$ cat config.mk
export PLATFORM = ihp-sg13g2
export DESIGN_NAME = level_progress_ctrl_flat
export DESIGN_NICKNAME = d
export VERILOG_FILES = /design/src/rtl/game_pkg.sv /design/src/rtl/level_progress_ctrl_if.sv /design/src/rtl/edge_detect.sv /design/src/rtl/level_progress_ctrl.sv /design/src/flat_wrapper.sv
export SDC_FILE = /design/constraint.sdc
export NUM_CORES = 1
export LEC_CHECK = 0
export BUFFER_PORTS_ARGS = -buffer_cell sg13g2_buf_2
export CAP_MARGIN = 20
export CORE_ASPECT_RATIO = 0.6
export CORE_UTILIZATION = 60
export CTS_CLUSTER_SIZE = 8
export DETAILED_ROUTE_END_ITERATION = 6
export PLACE_DENSITY = 0.84
export SLEW_MARGIN = 0
export SYNTH_ARGS = -nofsm -noshare
export SYNTH_HDL_FRONTEND = slang
export SYNTH_SLANG_ARGS = --single-unit
$ cat constraint.sdc
create_clock -name clk -period 1.94 [get_ports clk]
set_input_delay 0.582 -clock clk [delete_from_list [all_inputs] [get_ports clk]]
set_output_delay 0.582 -clock clk [all_outputs]
set_load 0.1 [all_outputs]
$ cat src/rtl/game_pkg.sv
// Shared types and constants for the game-progress controller and its peers.
package game_pkg;

    localparam int unsigned SCORE_W   = 4;
    localparam int unsigned LIVES_W   = 3;
    localparam int unsigned L1_TARGET = 4;
    localparam int unsigned L2_TARGET = 6;

    typedef logic [1:0] level_code_t;

    localparam level_code_t LEVEL_ONE = 2'b00;
    localparam level_code_t LEVEL_TWO = 2'b01;
    localparam level_code_t LEVEL_WON = 2'b10;

    typedef enum logic [2:0] {
        IDLE,
        PLAY,
        CLEAR,
        WIN,
        LOSE
    } state_t;

    localparam logic [SCORE_W-1:0] SCORE_MAX = '1;

    // Score increment that holds at the maximum instead of wrapping.
    function automatic logic [SCORE_W-1:0] score_inc(input logic [SCORE_W-1:0] s);
        return (s == SCORE_MAX) ? s : s + SCORE_W'(1);
    endfunction

endpackage

$ cat src/rtl/level_progress_ctrl_if.sv
// Collision inputs and level/score/status outputs of the game-progress controller.
interface level_progress_ctrl_if import game_pkg::*; ();

    logic                startGame;
    logic                coinHit;
    logic                flagHit;
    logic                flagEnable;
    logic                playerHit;
    level_code_t         levelCode;
    logic [SCORE_W-1:0]  score;
    logic [LIVES_W-1:0]  lives;
    logic                levelStart;
    logic                gameWon;
    logic                gameOver;

    modport master (
        input  startGame, coinHit, flagHit, flagEnable, playerHit,
        output levelCode, score, lives, levelStart, gameWon, gameOver
    );

    modport slave (
        output startGame, coinHit, flagHit, flagEnable, playerHit,
        input  levelCode, score, lives, levelStart, gameWon, gameOver
    );

endinterface

$ cat src/rtl/edge_detect.sv
// Single-bit rising-edge detector: one registered stage plus a history bit.
module edge_detect (
    input  logic clk,
    input  logic rst,
    input  logic i_sig,
    output logic o_pulse
);

    logic r_cur;
    logic r_prev;

    always_ff @(posedge clk or posedge rst) begin
        if (rst) begin
            r_cur  <= 1'b0;
            r_prev <= 1'b0;
        end else begin
            r_cur  <= i_sig;
            r_prev <= r_cur;
        end
    end

    assign o_pulse = r_cur & ~r_prev;

endmodule

$ cat src/rtl/level_progress_ctrl.sv
// Game-progress FSM: counts coins, tracks lives, advances levels through a timed CLEAR hold.
module level_progress_ctrl import game_pkg::*; #(
    parameter int unsigned LIVES_INIT = 3,
    parameter int unsigned CLEAR_HOLD = 50_000_000
) (
    input  logic                  clk,
    input  logic                  reset,
    level_progress_ctrl_if.master bus
);

    localparam int unsigned HOLD_W = $clog2(CLEAR_HOLD + 1);

    logic w_start_ev;
    logic w_coin_ev;
    logic w_player_ev;

    state_t              r_state;
    logic [HOLD_W-1:0]   r_hold;
    level_code_t         r_level_code;
    logic [SCORE_W-1:0]  r_score;
    logic [LIVES_W-1:0]  r_lives;
    logic                r_level_start;
    logic                r_game_won;
    logic                r_game_over;

    edge_detect u_start_ed  (.clk(clk), .rst(reset), .i_sig(bus.startGame), .o_pulse(w_start_ev));
    edge_detect u_coin_ed   (.clk(clk), .rst(reset), .i_sig(bus.coinHit),   .o_pulse(w_coin_ev));
    edge_detect u_player_ed (.clk(clk), .rst(reset), .i_sig(bus.playerHit), .o_pulse(w_player_ev));

    // A fatal hit outranks a same-cycle coin; otherwise coin, hit and flag all apply.
    always_ff @(posedge clk or posedge reset) begin
        if (reset) begin
            r_state       <= IDLE;
            r_hold        <= '0;
            r_level_code  <= LEVEL_ONE;
            r_score       <= '0;
            r_lives       <= LIVES_W'(LIVES_INIT);
            r_level_start <= 1'b0;
            r_game_won    <= 1'b0;
            r_game_over   <= 1'b0;
        end else begin
            r_level_start <= 1'b0;
            case (r_state)
                IDLE: begin
                    if (w_start_ev) begin
                        r_state       <= PLAY;
                        r_level_code  <= LEVEL_ONE;
                        r_score       <= '0;
                        r_lives       <= LIVES_W'(LIVES_INIT);
                        r_level_start <= 1'b1;
                    end
                end
                PLAY: begin
                    if (w_player_ev && (r_lives == LIVES_W'(1))) begin
                        r_lives     <= '0;
                        r_state     <= LOSE;
                        r_game_over <= 1'b1;
                    end else begin
                        if (w_coin_ev) begin
                            r_score <= score_inc(r_score);
                        end
                        if (w_player_ev) begin
                            r_lives <= r_lives - LIVES_W'(1);
                        end
                        if (bus.flagHit && bus.flagEnable) begin
                            r_state <= CLEAR;
                            r_hold  <= HOLD_W'(CLEAR_HOLD - 1);
                        end
                    end
                end
                CLEAR: begin
                    if (r_hold != '0) begin
                        r_hold <= r_hold - HOLD_W'(1);
                    end else if (r_level_code == LEVEL_ONE) begin
                        r_level_code  <= LEVEL_TWO;
                        r_score       <= '0;
                        r_state       <= PLAY;
                        r_level_start <= 1'b1;
                    end else begin
                        r_level_code <= LEVEL_WON;
                        r_state      <= WIN;
                        r_game_won   <= 1'b1;
                    end
                end
                WIN, LOSE: begin
                    if (w_start_ev) begin
                        r_state      <= IDLE;
                        r_level_code <= LEVEL_ONE;
                        r_score      <= '0;
                        r_lives      <= LIVES_W'(LIVES_INIT);
                        r_game_won   <= 1'b0;
                        r_game_over  <= 1'b0;
                    end
                end
                default: r_state <= IDLE;
            endcase
        end
    end

    assign bus.levelCode  = r_level_code;
    assign bus.score      = r_score;
    assign bus.lives      = r_lives;
    assign bus.levelStart = r_level_start;
    assign bus.gameWon    = r_game_won;
    assign bus.gameOver   = r_game_over;

endmodule

$ cat src/flat_wrapper.sv
// flat-port wrapper written by rule: the top's interface ports become plain ports
module level_progress_ctrl_flat import game_pkg::*;
#(
    parameter int unsigned LIVES_INIT = 3,
    parameter int unsigned CLEAR_HOLD = 50_000_000
)
  (clk, reset, bus_startGame, bus_coinHit, bus_flagHit, bus_flagEnable, bus_playerHit, bus_levelCode, bus_score, bus_lives, bus_levelStart, bus_gameWon, bus_gameOver);
  level_progress_ctrl_if bus_i ();
  input  logic clk;
  input  logic reset;
  input wire logic [$bits(bus_i.startGame)-1:0] bus_startGame;
  input wire logic [$bits(bus_i.coinHit)-1:0] bus_coinHit;
  input wire logic [$bits(bus_i.flagHit)-1:0] bus_flagHit;
  input wire logic [$bits(bus_i.flagEnable)-1:0] bus_flagEnable;
  input wire logic [$bits(bus_i.playerHit)-1:0] bus_playerHit;
  output wire logic [$bits(bus_i.levelCode)-1:0] bus_levelCode;
  output wire logic [$bits(bus_i.score)-1:0] bus_score;
  output wire logic [$bits(bus_i.lives)-1:0] bus_lives;
  output wire logic [$bits(bus_i.levelStart)-1:0] bus_levelStart;
  output wire logic [$bits(bus_i.gameWon)-1:0] bus_gameWon;
  output wire logic [$bits(bus_i.gameOver)-1:0] bus_gameOver;
  assign bus_i.startGame = bus_startGame;
  assign bus_i.coinHit = bus_coinHit;
  assign bus_i.flagHit = bus_flagHit;
  assign bus_i.flagEnable = bus_flagEnable;
  assign bus_i.playerHit = bus_playerHit;
  assign bus_levelCode = bus_i.levelCode;
  assign bus_score = bus_i.score;
  assign bus_lives = bus_i.lives;
  assign bus_levelStart = bus_i.levelStart;
  assign bus_gameWon = bus_i.gameWon;
  assign bus_gameOver = bus_i.gameOver;
  level_progress_ctrl #(.LIVES_INIT(LIVES_INIT), .CLEAR_HOLD(CLEAR_HOLD)) u_core (.clk(clk), .reset(reset), .bus(bus_i));
endmodule
# Word level (Yosys, flattened, before mapping)
# Index checks and enable logic that the tools add are counted.
[word_totals]
reg_bits = 47
in_bits = 7
output_inout_bits = 12
elab_cells = 99
[classes]
n_addsub = 3
n_eq_ne = 20
n_mux = 36
bitwise = 6
reduce_logical = 20
[op_table]
columns = ["operator", "count"]
rows = [
  ["$mux W26", 3],
  ["$pmux W26 S2", 1],
  ["$reduce_bool A26 Y1", 1],
  ["$sub A26 B1 Y26 const B", 1],
  ["$mux W3", 8],
  ["$mux W4", 6],
  ["$ne A2 B2 Y1 const B", 7],
  ["$pmux W3 S4", 1],
  ["$pmux W4 S3", 1],
  ["$reduce_and A4 Y1", 3],
  ["$ne A2 B1 Y1 const B", 5],
  ["$reduce_bool A2 Y1", 5],
  ["$reduce_and A3 Y1", 3],
  ["$mux W2", 4],
  ["$mux W1", 7],
  ["$reduce_and A7 Y1", 1],
  ["$eq A3 B1 Y1 const B", 2],
  ["$eq A3 B2 Y1 const B", 2],
  ["$ne A3 B1 Y1 const B", 2],
  ["$pmux W1 S2", 3],
  ["$pmux W3 S2", 1],
  ["$add A4 B1 Y4 const B", 1],
  ["$eq A4 B4 Y1 const B", 1],
  ["$pmux W2 S2", 1],
  ["10 further kinds", 15],
]

# Longest topological paths before layout
# Gate-level depths: netlist (run 1).
[depth]
depth_word = 5
depth_mapped = 8
ltp_nobuf = 5

# Modules after synthesis
# Synthesis (run 1) repeated with hierarchy kept, for this count alone.
[unflattened]
hier_cells = 295
area_unflattened_um2 = 4818.6
[modules_own_cells]
columns = ["module", "instances", "cells_each", "area_per_inst_um2", "seq_area_each_um2"]
rows = [
  ["level_progress_ctrl", 1, 283, 4470.3, 2008.5],
  ["edge_detect", 3, 4, 116.1, 98.0],
]

# Worst setup path before layout (run 1)
# OpenSTA, ideal clock, no wires.
[synth_timing]
path_kind = "input-to-reg"
start = "input port bus_flagEnable"
end = "register u_core.r_hold[1]"
setup_time_ps = 139
t_arrival_ps = 1221
required_time_ps = 1801
path_slack_ps = 580
stages = 6
n_path_buf = 1
cell_sequence = "nand2_1 nor3_1 and2_1 a21oi_2 buf_8 a221oi_1"
[synth_via]
elab_chain_len = 3
[synth_lines]
columns = ["item", "line", "text"]
rows = [
  ["start, declared", "flat_wrapper.sv:14", "input wire logic [$bits(bus_i.flagEnable)-1:0] bus_flagEnable;"],
  ["$logic_and A1 B1 Y1", "level_progress_ctrl.sv:65", "if (bus.flagHit && bus.flagEnable) begin"],
  ["$ne A2 B1 Y1 (no line)", "n/a", ""],
  ["$reduce_and A4 Y1 (no line)", "n/a", ""],
  ["end signal, assigned", "level_progress_ctrl.sv:67", "r_hold <= HOLD_W'(CLEAR_HOLD - 1);"],
  ["end signal, assigned", "level_progress_ctrl.sv:73", "r_hold <= r_hold - HOLD_W'(1);"],
  ["end, declared", "level_progress_ctrl.sv:18", "logic [HOLD_W-1:0] r_hold;"],
]
# Every way passes these cells.
# A chain may end at the register's enable or synchronous reset.

# Final worst setup path (run 1)
[layout_timing]
start = "register u_core.r_hold[4]"
end = "register u_core.r_hold[19]"
[layout_via]
elab_chain_len = 3
elab_cells_between_ends = 6
classes_between = "add/sub: 1; eq/ne: 1; mux: 2; reduce/logical: 2"
[layout_lines]
columns = ["item", "line"]
rows = [
  ["$sub A26 B1 Y26 or $reduce_bool A26 Y1 (tied branches)", "level_progress_ctrl.sv:73, level_progress_ctrl.sv:72"],
  ["$mux W26 or $ne A2 B1 Y1 (tied branches)", "n/a"],
  ["$pmux W26 S2 or $reduce_and A4 Y1 (tied branches)", "n/a"],
]
# Several ways; a longest one is shown, not always the timed one. The select of a mux whose other input is x is not followed.

==> results of run 1 <==
per-layer routing:
layer,track usage,up-vias
Metal1,-,1206
Metal2,0.182,1072
Metal3,0.139,77
Metal4,0,2
Metal5,0,-
flip-flops by register name, summed over array words and instances (netlist names):
signal	count
u_core.bus.gameWon	1
u_core.u_start_ed.r_cur	1
u_core.bus.gameOver	1
u_core.u_start_ed.r_prev	1
u_core.r_state	3
u_core.u_coin_ed.r_cur	1
u_core.u_player_ed.r_cur	1
u_core.bus.levelCode	2
u_core.bus.lives	3
u_core.u_player_ed.r_prev	1
u_core.bus.levelStart	1
u_core.u_coin_ed.r_prev	1
u_core.bus.score	4
u_core.r_hold	26
report_power, final:
group / switching (mW) / internal (mW)
registers: 0.103 / 1.49
clock network: 0.200 / 0.172
logic: 0.634 / 0.257
cell usage after synthesis, types with 2 or more instances:
| master | count | area, um^2 |
|---|---|---|
| or4_1 | 4 | 58.1 |
| buf_1 | 9 | 65.3 |
| nand4_1 | 9 | 98.0 |
| a21oi_1 | 12 | 109 |
| nand3_1 | 16 | 145 |
| nand2b_1 | 4 | 36.3 |
| nor2b_1 | 5 | 45.4 |
| a22oi_1 | 9 | 97.6 |
| nand2_1 | 20 | 145 |
| dfrbpq_1 | 47 | 2300 |
| xnor2_1 | 2 | 29.0 |
| and2_1 | 5 | 45.4 |
| o21ai_1 | 26 | 236 |
| and4_1 | 3 | 43.5 |
| a221oi_1 | 13 | 189 |
| nor3_1 | 22 | 200 |
| inv_1 | 27 | 147 |
| or3_1 | 2 | 25.4 |
| nor4_1 | 9 | 98.0 |
| or2_1 | 5 | 45.4 |
| nor2_1 | 26 | 189 |
| mux2_1 | 4 | 72.6 |
| buf_4 | 2 | 29.0 |
| nor3_2 | 5 | 81.6 |
| a21o_1 | 7 | 88.9 |
layout make-up:
cell class	count	area, um^2	share of cell area
timing repair buffer	42	347	0.0678
clock buffer	9	131	0.0256
multi-input combinational	215	2180	0.426
clock inverter	1	5.44	0.00107
inverter	27	147	0.0288
sequential	47	2300	0.451
worst max-delay path, cell delays in order, from the launching register on:
cell and delay [ns]:
dfrbpq_1 0.21, nor4_2 0.23, nand4_1 0.24, or3_1 0.28, a21oi_2 0.21, buf_1 0.22
a221oi_1 0.13
worst min path at each step:
stage / startpoint / to / slack [ns] / cells after the start
detailed placement: u_core.u_coin_ed.r_cur / u_core.u_coin_ed.r_prev / 0.20 / 0
global placement: u_core.u_coin_ed.r_cur / u_core.u_coin_ed.r_prev / 0.19 / 0
CTS: u_core.u_coin_ed.r_cur / u_core.u_coin_ed.r_prev / 0.20 / 0
finish: u_core.u_coin_ed.r_cur / u_core.u_coin_ed.r_prev / 0.20 / 0
floorplan: u_core.u_coin_ed.r_cur / u_core.u_coin_ed.r_prev / 0.19 / 0
global route: u_core.u_coin_ed.r_cur / u_core.u_coin_ed.r_prev / 0.20 / 0
cell families after synthesis:
logic type,count (synthesis),synth area share
flip-flops,47,0.484
multiplexers,4,0.0153
buffers and inverters,40,0.0576
AO/OA/AOI/OAI,68,0.155
AND/OR/NAND/NOR,140,0.279
XOR/XNOR,3,0.00916
==> results.md, run 1 <==
* Metal2 WL at 3850 um
* Initial antenna violation count at 0
* Actual slew at the worst max-slew pin at 0.323 ns
* Worst Reg-to-Reg Cells at 6
* R2R Path End: u_core.r_hold[19]
* Final Hold Viols at 0
* Die W at 150 um
* Placed Area at 4970 um^2
* Clk Latency, worst-skew pair at 0.24 ns
* Vias in the first global route at 2,289
* Finished Core Util at 0.696
* # port buffers at 18
* Routed len/inst at 25.2 um
* Crit. Startpoint: u_core.r_hold[4]
* Initial core utilization at 0.648
* Critical path required time at 2.04 ns
* VDD IR max at 12.3 mV
* Final setup fails at 0
* Post-DRT Antenna Nets at 0
* Worst hold margin at 0.202 ns
* CTS-repair resized insts at 0
* Drc violations at 0
* Commonest non-fill, non-tap cell in the layout: dfrbpq_1
* Commonest cells after routing, fill and taps aside: dfrbpq_1 (47), inv_1 (28), o21ai_1 (26), nor2_1 (26)
* CTS buffer count at 9
* Worst setup SP type: register
* Post-Syn Instances at 302
* Max_slew headroom at 0.871
* Via density at 6.91
* Metal4 wire length at 394 um
* CTS Buffer Depth at 2
* Power Total at 2.86 mW
* FMAX at 602 MHz
* CTS tree: built
* Post-synthesis area per instance at 15.7 um^2
* Die H at 104 um
* Dominant synthesized flop cell: dfrbpq_1
* Tmin final at 1.66 ns
* Initial drt markers at 207
* Synthesis Warnings at 1
* Crit path kind: register to register
* Final TNS setup at 0 ns
* Detailed Route WL at 8600 um
* Count of state elements after synthesis at 47
* Synth unique cells at 34
* Cell area after layout at 5110 um^2
* Largest net degree at the start of global routing at 9
* Metal3 wire len at 4340 um
* Max-cap violations at 0
* Tap cell count at 0
* CP arrival at 1.76 ns
* # Post-CTS Setup Buffers at 0
* Worst-path maximum fanout at 8
* Max-fanout violation count at 0
* GR Overflow Total at 0
* Crit path capture type: register
* PD cells at 560 nW/um^2
* Nets@finish at 349
* Final worst slack at 0.278 ns
* First-pass GRT wire length at 13,900 um
* Worst slack, placed at 0.288 ns
* Boundary pin count at 19
* Final slew viol count at 0
* GRT Total Usage at 0.0792
* Highest routed layer: Metal5
* Reg clk slew, reported paths at 0.05 ns
* Unrepaired setup endpoints after global routing: false
* Status: finished clean
* P&R area growth vs syn at 7.48%
* Worst min path class: register to register
* Mapped Area at 4750 um^2
* RePlAce Congestion at 0.470
* Setup Skew at 0.00649 ns
* Core box area at 7340 um^2
* Diode count at 0
* H-tree levels at 3
* Vias post-DR at 2,357
* Pleak at 164 nW
* Fraction of layout cells with a size suffix above 1 at 0.111
* # fillers at 359
* Post-DP HPWL at 6540 um
* Root Buffer: buf_4
* Fin cells at 341
* Drt pass-1 iters at 4
* Reg-to-reg startpoint: u_core.r_hold[4]
* FP Rows at 17
* Critical path endpoint: u_core.r_hold[19]
* Worst R2R Setup Slack at 0.28 ns
* Sequential-to-total area share from yosys stat at 0.484
* Final period util at 0.856
* Die area at 15,600 um^2
* Post-Syn Nets at 309
* Post-CTS Hold Fix Bufs at 0
* Cell count after placement at 331
* CTS sink count at 47
Note: power is estimated with default switching activity, not from simulation.
==> run 2: changes to the inputs <==
Settings changed: PLACE_DENSITY 0.84 to 0.82.
==> results.md, run 2 (synthesis results as in run 1) <==
* Post-DRT Antenna Nets at 0 (unchanged)
* Pleak at 165 nW (+0.17%)
* Diode count at 0 (unchanged)
* Worst slack, placed at 0.263 ns (-0.0252 ns)
* FP Rows at 17 (unchanged)
* Drt pass-1 iters at 4 (unchanged)
* GR Overflow Total at 0 (unchanged)
* Worst hold margin at 0.208 ns (+0.00617 ns)
* Hold Crit Endpoint: u_core.u_player_ed.r_prev
* Root Buffer: buf_4
* Worst setup SP type: register
* Internal at 1.92 mW (+0.13%)
* P&R area growth vs syn at 7.63%
* Fraction of layout cells with a size suffix above 1 at 0.109 (-0.00293)
* Family with the most delay on the worst path: simple AND/OR/NAND/NOR gates
* Worst Reg-to-Reg Cells at 6 (unchanged)
* Reg power frac at 0.557 (about the same)
* Max-fanout violation count at 0 (unchanged)
* Unrepaired setup endpoints after global routing: false
* Reg-to-reg startpoint: u_core.r_hold[4]
* Final worst slack at 0.270 ns (-0.00866 ns)
* R2R Path End: u_core.r_hold[23]
* Via density at 6.96 (+0.68%)
* Boundary pin count at 19 (unchanged)
* Commonest non-fill, non-tap cell in the layout: dfrbpq_1
* Largest net degree at the start of global routing at 9 (unchanged)
* Reg clk slew, reported paths at 0.05 ns (about the same)
* Initial antenna violation count at 0 (unchanged)
* Max reg flops at 26 (unchanged)
* Crit-path cells: nor4_2, nand4_1, or3_1, a21oi_2, buf_1, a221oi_1
* Power Total at 2.87 mW (+0.46%)
* Crit path capture type: register
* Cell count after placement at 331 (unchanged)
* # fillers at 350 (-2.5%)
* Post-CTS Hold Fix Bufs at 0 (unchanged)
* FMAX at 599 MHz (-0.52%)
* CTS-repair resized insts at 0 (unchanged)
* RePlAce Congestion at 0.471 (+0.40%)
* Placed Area at 4980 um^2 (+0.15%)
* H-tree levels at 3 (unchanged)
* Critical-path top delay cell: or3_1
* Max_slew headroom at 0.851 (-0.0200)
* Tap cell count at 0 (unchanged)
* Drc violations at 0 (unchanged)
* First-pass GRT wire length at 14,800 um (+6.2%)
* Sw Pwr at 0.948 mW (+1.1%)
* CTS sink count at 47 (unchanged)
* Net Sw Frac at 0.330 (+0.00217)
* Crit path kind: register to register
* Routed len/inst at 25.6 um (+1.6%)
* Die area at 15,600 um^2 (unchanged)
* VDD IR max at 13.7 mV (+12%)
* Power share of the clock group at 0.133 (+0.003)
* Nets@finish at 349 (unchanged)
* Final period util at 0.861 (+0.00446)
* Largest stage delay on the critical path at 0.29 ns (about the same)
* Finished Core Util at 0.697 (+0.000989)
* Critical path required time at 2.04 ns (about the same)
* Final Hold Viols at 0 (unchanged)
* Worst min path class: register to register
* WP buf/inv at 1 (unchanged)
* CP arrival at 1.77 ns (about the same)
* Fin cells at 341 (unchanged)
* PD cells at 561 nW/um^2 (+0.31%)
* Die H at 104 um (unchanged)
* # Post-CTS Setup Buffers at 0 (unchanged)
* Cells on Worst Hold Path at 0 (unchanged)
* Actual slew at the worst max-slew pin at 0.373 ns (+0.0501 ns)
* Post-DP HPWL at 6600 um (+0.92%)
* GRT Total Usage at 0.0817 (+0.00246)
* Clk Latency, worst-skew pair at 0.23 ns (about the same)
* Worst Hold Launch: u_core.u_player_ed.r_cur
* Worst-path maximum fanout at 8 (unchanged)
* CTS Buffer Depth at 2 (unchanged)
* Cell area after layout at 5120 um^2 (+0.14%)
* # port buffers at 18 (unchanged)
* Biggest register: u_core.r_hold
* Setup Skew at 0.00734 ns (+0.000846 ns)
* Combinational Power Share at 0.310 (about the same)
* Worst R2R Setup Slack at 0.27 ns (about the same)
* Core box area at 7340 um^2 (unchanged)
* Commonest cells after routing, fill and taps aside: dfrbpq_1 (47), inv_1 (28), o21ai_1 (26), nor2_1 (26), buf_1 (23)
* Die W at 150 um (unchanged)
* CTS tree: built
* Vias post-DR at 2,373 (+0.68%)
* Status: finished clean
* Detailed Route WL at 8730 um (+1.6%)
* Final slew viol count at 0 (unchanged)
* CTS buffer count at 9 (unchanged)
* Initial core utilization at 0.648 (unchanged)
* Final TNS setup at 0 ns (unchanged)
* Tmin final at 1.67 ns (+0.00866 ns)
* Initial drt markers at 195 (-5.8%)
* Final setup fails at 0 (unchanged)
* Max-cap violations at 0 (unchanged)
* Vias in the first global route at 2,473 (+8.0%)
==> run 2: worst max path at each step <==
stage / to / startpoint / cells past startpoint / slack, ns
after detailed placement: u_core.r_hold[5] / bus_flagEnable / 7 / 0.26
after floorplan: u_core.bus.gameOver / reset / 1 / 0.33
after CTS: u_core.r_hold[23] / u_core.r_hold[4] / 6 / 0.26
after global routing: u_core.r_hold[19] / u_core.r_hold[4] / 6 / 0.12
final: u_core.r_hold[23] / u_core.r_hold[4] / 6 / 0.27
after global placement: u_core.r_hold[21] / bus_flagEnable / 7 / 0.34
==> run 2: worst register-to-register path: cells and delay by family, from the launching register on <==
kind / cells / stage delay, ns
AOI/OAI and AO/OA: 2 / 0.32
buffers and inverters: 1 / 0.22
DFF: 1 / 0.21
and+or+nand+nor: 3 / 0.78
==> run 2: power by group through the flow <==
stage	combinational, mW	clock (mW)	sequential, mW
floorplan	0.590	0	1.68
global placement	0.850	0	1.60
detailed placement	0.874	0	1.61
CTS	0.878	0.387	1.60
global route	0.973	0.426	1.61
finish	0.891	0.382	1.60
==> run 2: routing by layer <==
metal / global-route usage / up-vias / wire (um)
Metal5: 0 / - / 0
Metal2: 0.186 / 1096 / 4090
Metal4: 0 / 0 / 299
Metal3: 0.145 / 70 / 4340
Metal1: - / 1207 / -
==> run 2: cell type report <==
type                    instances  area, um^2  area share
inverters                      27         147      0.0287
repair buffers                 42         354      0.0691
flip-flops and latches         47        2300       0.450
clock buffers                   9         131      0.0255
clock inverters                 1        5.44     0.00106
multi-input cells             215        2180       0.426
==> run 3: changes to the inputs <==
Settings changed: SLEW_MARGIN 0 to not set, SYNTH_HIERARCHICAL set to 1, TNS_END_PERCENT set to 1.
==> results.md, run 3 <==
* FMAX at 588 MHz (-1.8%)
* Placed Area at 4980 um^2 (unchanged)
* Post-synthesis simple-gate area fraction at 0.261 (-0.0185)
* Vias in the first global route at 2,458 (-0.61%)
* Crit path capture type: register
* Dominant synthesized flop cell: dfrbpq_1
* CTS tree: built
* PD cells at 509 nW/um^2 (-9.3%)
* FP Rows at 17 (unchanged)
* Max-fanout violation count at 0 (unchanged)
* Critical path endpoint: u_core/r_hold[1]
* Setup Skew at 0.00794 ns (+0.000602 ns)
* Compound-cell area share of the yosys netlist at 0.176 (+0.0216)
* Tap cell count at 0 (unchanged)
* Final TNS setup at 0 ns (unchanged)
* Routed len/inst at 26.2 um (+2.1%)
* Most frequent cell after synthesis: dfrbpq_1
* Initial core utilization at 0.651 (+0.00343)
* Final slew viol count at 0 (unchanged)
* CTS sink count at 47 (unchanged)
* RePlAce Congestion at 0.472 (+0.15%)
* Commonest cells after routing, fill and taps aside: dfrbpq_1 (47), o21ai_1 (34), buf_1 (25)
* Worst setup SP type: register
* Drt pass-1 iters at 4 (unchanged)
* # port buffers at 18 (unchanged)
* Post-CTS Hold Fix Bufs at 0 (unchanged)
* Root Buffer: buf_4
* Mapped Area at 4820 um^2 (+1.4%)
* Final Hold Viols at 0 (unchanged)
* Max reg flops at 26 (unchanged)
* Post-synthesis area per instance at 16.3 um^2 (+3.8%)
* Initial antenna violation count at 0 (unchanged)
* Count of state elements after synthesis at 47 (unchanged)
* GR Overflow Total at 0 (unchanged)
* Synth area leaders: dfrbpq_1 (48%), o21ai_1 (6.4%), a221oi_1 (3.9%), nand3_1 (2.8%), nor3_1 (2.8%)
* Status: finished clean
* Reg-to-reg startpoint: u_core/r_hold[20]
* Final setup fails at 0 (unchanged)
* Initial drt markers at 196 (+0.51%)
* CTS buffer count at 9 (unchanged)
* Largest net degree at the start of global routing at 9 (unchanged)
* Drc violations at 0 (unchanged)
* Largest family of logic cells by synthesized area: simple AND/OR/NAND/NOR gates
* Clk Latency, worst-skew pair at 0.24 ns (about the same)
* Synth unique cells at 33 (-2.9%)
* Fraction of layout cells with a size suffix above 1 at 0.104 (-0.00434)
* Detailed Route WL at 8790 um (+0.61%)
* Die area at 15,700 um^2 (+0.99%)
* Crit path kind: register to register
* Top cell type's share of synthesized area at 0.478 (-0.00656)
* H-tree levels at 3 (unchanged)
* Core box area at 7400 um^2 (+0.84%)
* # Post-CTS Setup Buffers at 0 (unchanged)
* Worst Reg-to-Reg Cells at 6 (unchanged)
* Max_slew headroom at 0.850 (-0.00114)
* R2R Path End: u_core/r_hold[1]
* P&R area growth vs syn at 6.17%
* Die H at 104 um (+0.46%)
* Vias post-DR at 2,352 (-0.88%)
* Post-synthesis xor/xnor area fraction at 0.00301 (-0.00615)
* Post-DRT Antenna Nets at 0 (unchanged)
* VDD IR max at 7.47 mV (-46%)
* Biggest register: u_core/r_hold
* Cells on Worst Hold Path at 0 (unchanged)
* Crit. Startpoint: u_core/r_hold[20]
* CTS Buffer Depth at 2 (unchanged)
* Boundary pin count at 19 (unchanged)
* Sequential-to-total area share from yosys stat at 0.478 (-0.00656)
* Worst min path class: register to register
* Synthesis Warnings at 7 (+6)
* Worst hold margin at 0.208 ns (+0.0000710 ns)
* CP arrival at 1.81 ns (+0.04 ns)
* GRT Total Usage at 0.0811 (-0.000607)
* Worst-path maximum fanout at 8 (unchanged)
* Final period util at 0.877 (+0.0160)
* First-pass GRT wire length at 14,600 um (-1.4%)
* Die W at 151 um (+0.53%)
* Yosys top cell by area: dfrbpq_1
* Tmin final at 1.70 ns (+0.0309 ns)
* Pleak at 168 nW (+2.1%)
* Unrepaired setup endpoints after global routing: false
* Post-Syn Nets at 302 (-2.3%)
* Commonest non-fill, non-tap cell in the layout: dfrbpq_1
* Actual slew at the worst max-slew pin at 0.376 ns (+0.00285 ns)
* Mux contribution to synthesized area at 0.0188 (+0.00356)
* Reg clk slew, reported paths at 0.04 ns (about the same)
* Diode count at 0 (unchanged)
* Via density at 7.00 (+0.59%)
* Post-DP HPWL at 6730 um (+2.0%)
* Nets@finish at 344 (-1.4%)
* Post-Syn Instances at 295 (-2.3%)
* CTS-repair resized insts at 0 (unchanged)
* Worst R2R Setup Slack at 0.24 ns (-0.03 ns)
* Max-cap violations at 0 (unchanged)
* Critical path required time at 2.05 ns (about the same)
* Cell area after layout at 5120 um^2 (unchanged)
* Most common library cells after synthesis: dfrbpq_1 (47), o21ai_1 (34), inv_1 (21)
-- run 3: worst min-delay path by stage --
stage | end | slack [ns] | startpoint
4_1_cts | u_core/u_start_ed/r_prev | 0.21 | u_core/u_start_ed/r_cur
3_5_place_dp | u_core/u_start_ed/r_prev | 0.20 | u_core/u_start_ed/r_cur
6_report | u_core/u_start_ed/r_prev | 0.21 | u_core/u_start_ed/r_cur
5_1_grt | u_core/u_start_ed/r_prev | 0.22 | u_core/u_start_ed/r_cur
3_3_place_gp | u_core/u_start_ed/r_prev | 0.20 | u_core/u_start_ed/r_cur
2_1_floorplan | u_core/u_coin_ed/r_prev | 0.19 | u_core/u_coin_ed/r_cur
-- run 3: worst max-delay path: stages, from the launching register on --
cell	delay, ns
dfrbpq_1	0.24
nor4_1	0.37
and4_1	0.29
a21o_1	0.22
buf_1	0.19
mux2_1	0.19
o21ai_1	0.08
-- run 3: power breakdown --
| group | internal [mW] | switching, mW | total [mW] |
|---|---|---|---|
| Sequential | 1.41 | 0.0731 | 1.49 |
| Clock | 0.172 | 0.207 | 0.379 |
| Combinational | 0.222 | 0.515 | 0.738 |
| Total | 1.81 | 0.795 | 2.60 |
-- run 3: logic make-up after synthesis --
group | after synthesis
buffers and inverters | 34
XOR/XNOR | 1
flip-flops | 47
AND/OR/NAND/NOR | 129
AO/OA/AOI/OAI | 79
multiplexers | 5
-- run 3: metrics by stage --
stage           util  setup slack [ns]  power (mW)  cells
2_1_floorplan      -             0.436        2.12    295
3_3_place_gp   0.673             0.411        2.21    326
3_5_place_dp   0.673             0.337        2.22    326
4_1_cts        0.691             0.315        2.60    336
5_1_grt        0.691             0.200        2.72    336
6_report       0.691             0.239        2.60    336
-- run 3: per-layer routing --
metal | wire length (um) | part of all wire | track usage
Metal3 | 4730 | 0.54 | 0.156
Metal2 | 3890 | 0.44 | 0.169
Metal5 | 7 | 0.00080 | 0
Metal4 | 157 | 0.018 | 0
-- run 3: area by class of cell --
| class | count | area (um^2) |
|---|---|---|
| clock buffers | 9 | 131 |
| clock inverters | 1 | 5.44 |
| fillers | 349 | 2290 |
| inverters | 21 | 114 |
| multi-input cells | 214 | 2210 |
| flip-flops and latches | 47 | 2300 |
| repair buffers | 44 | 354 |
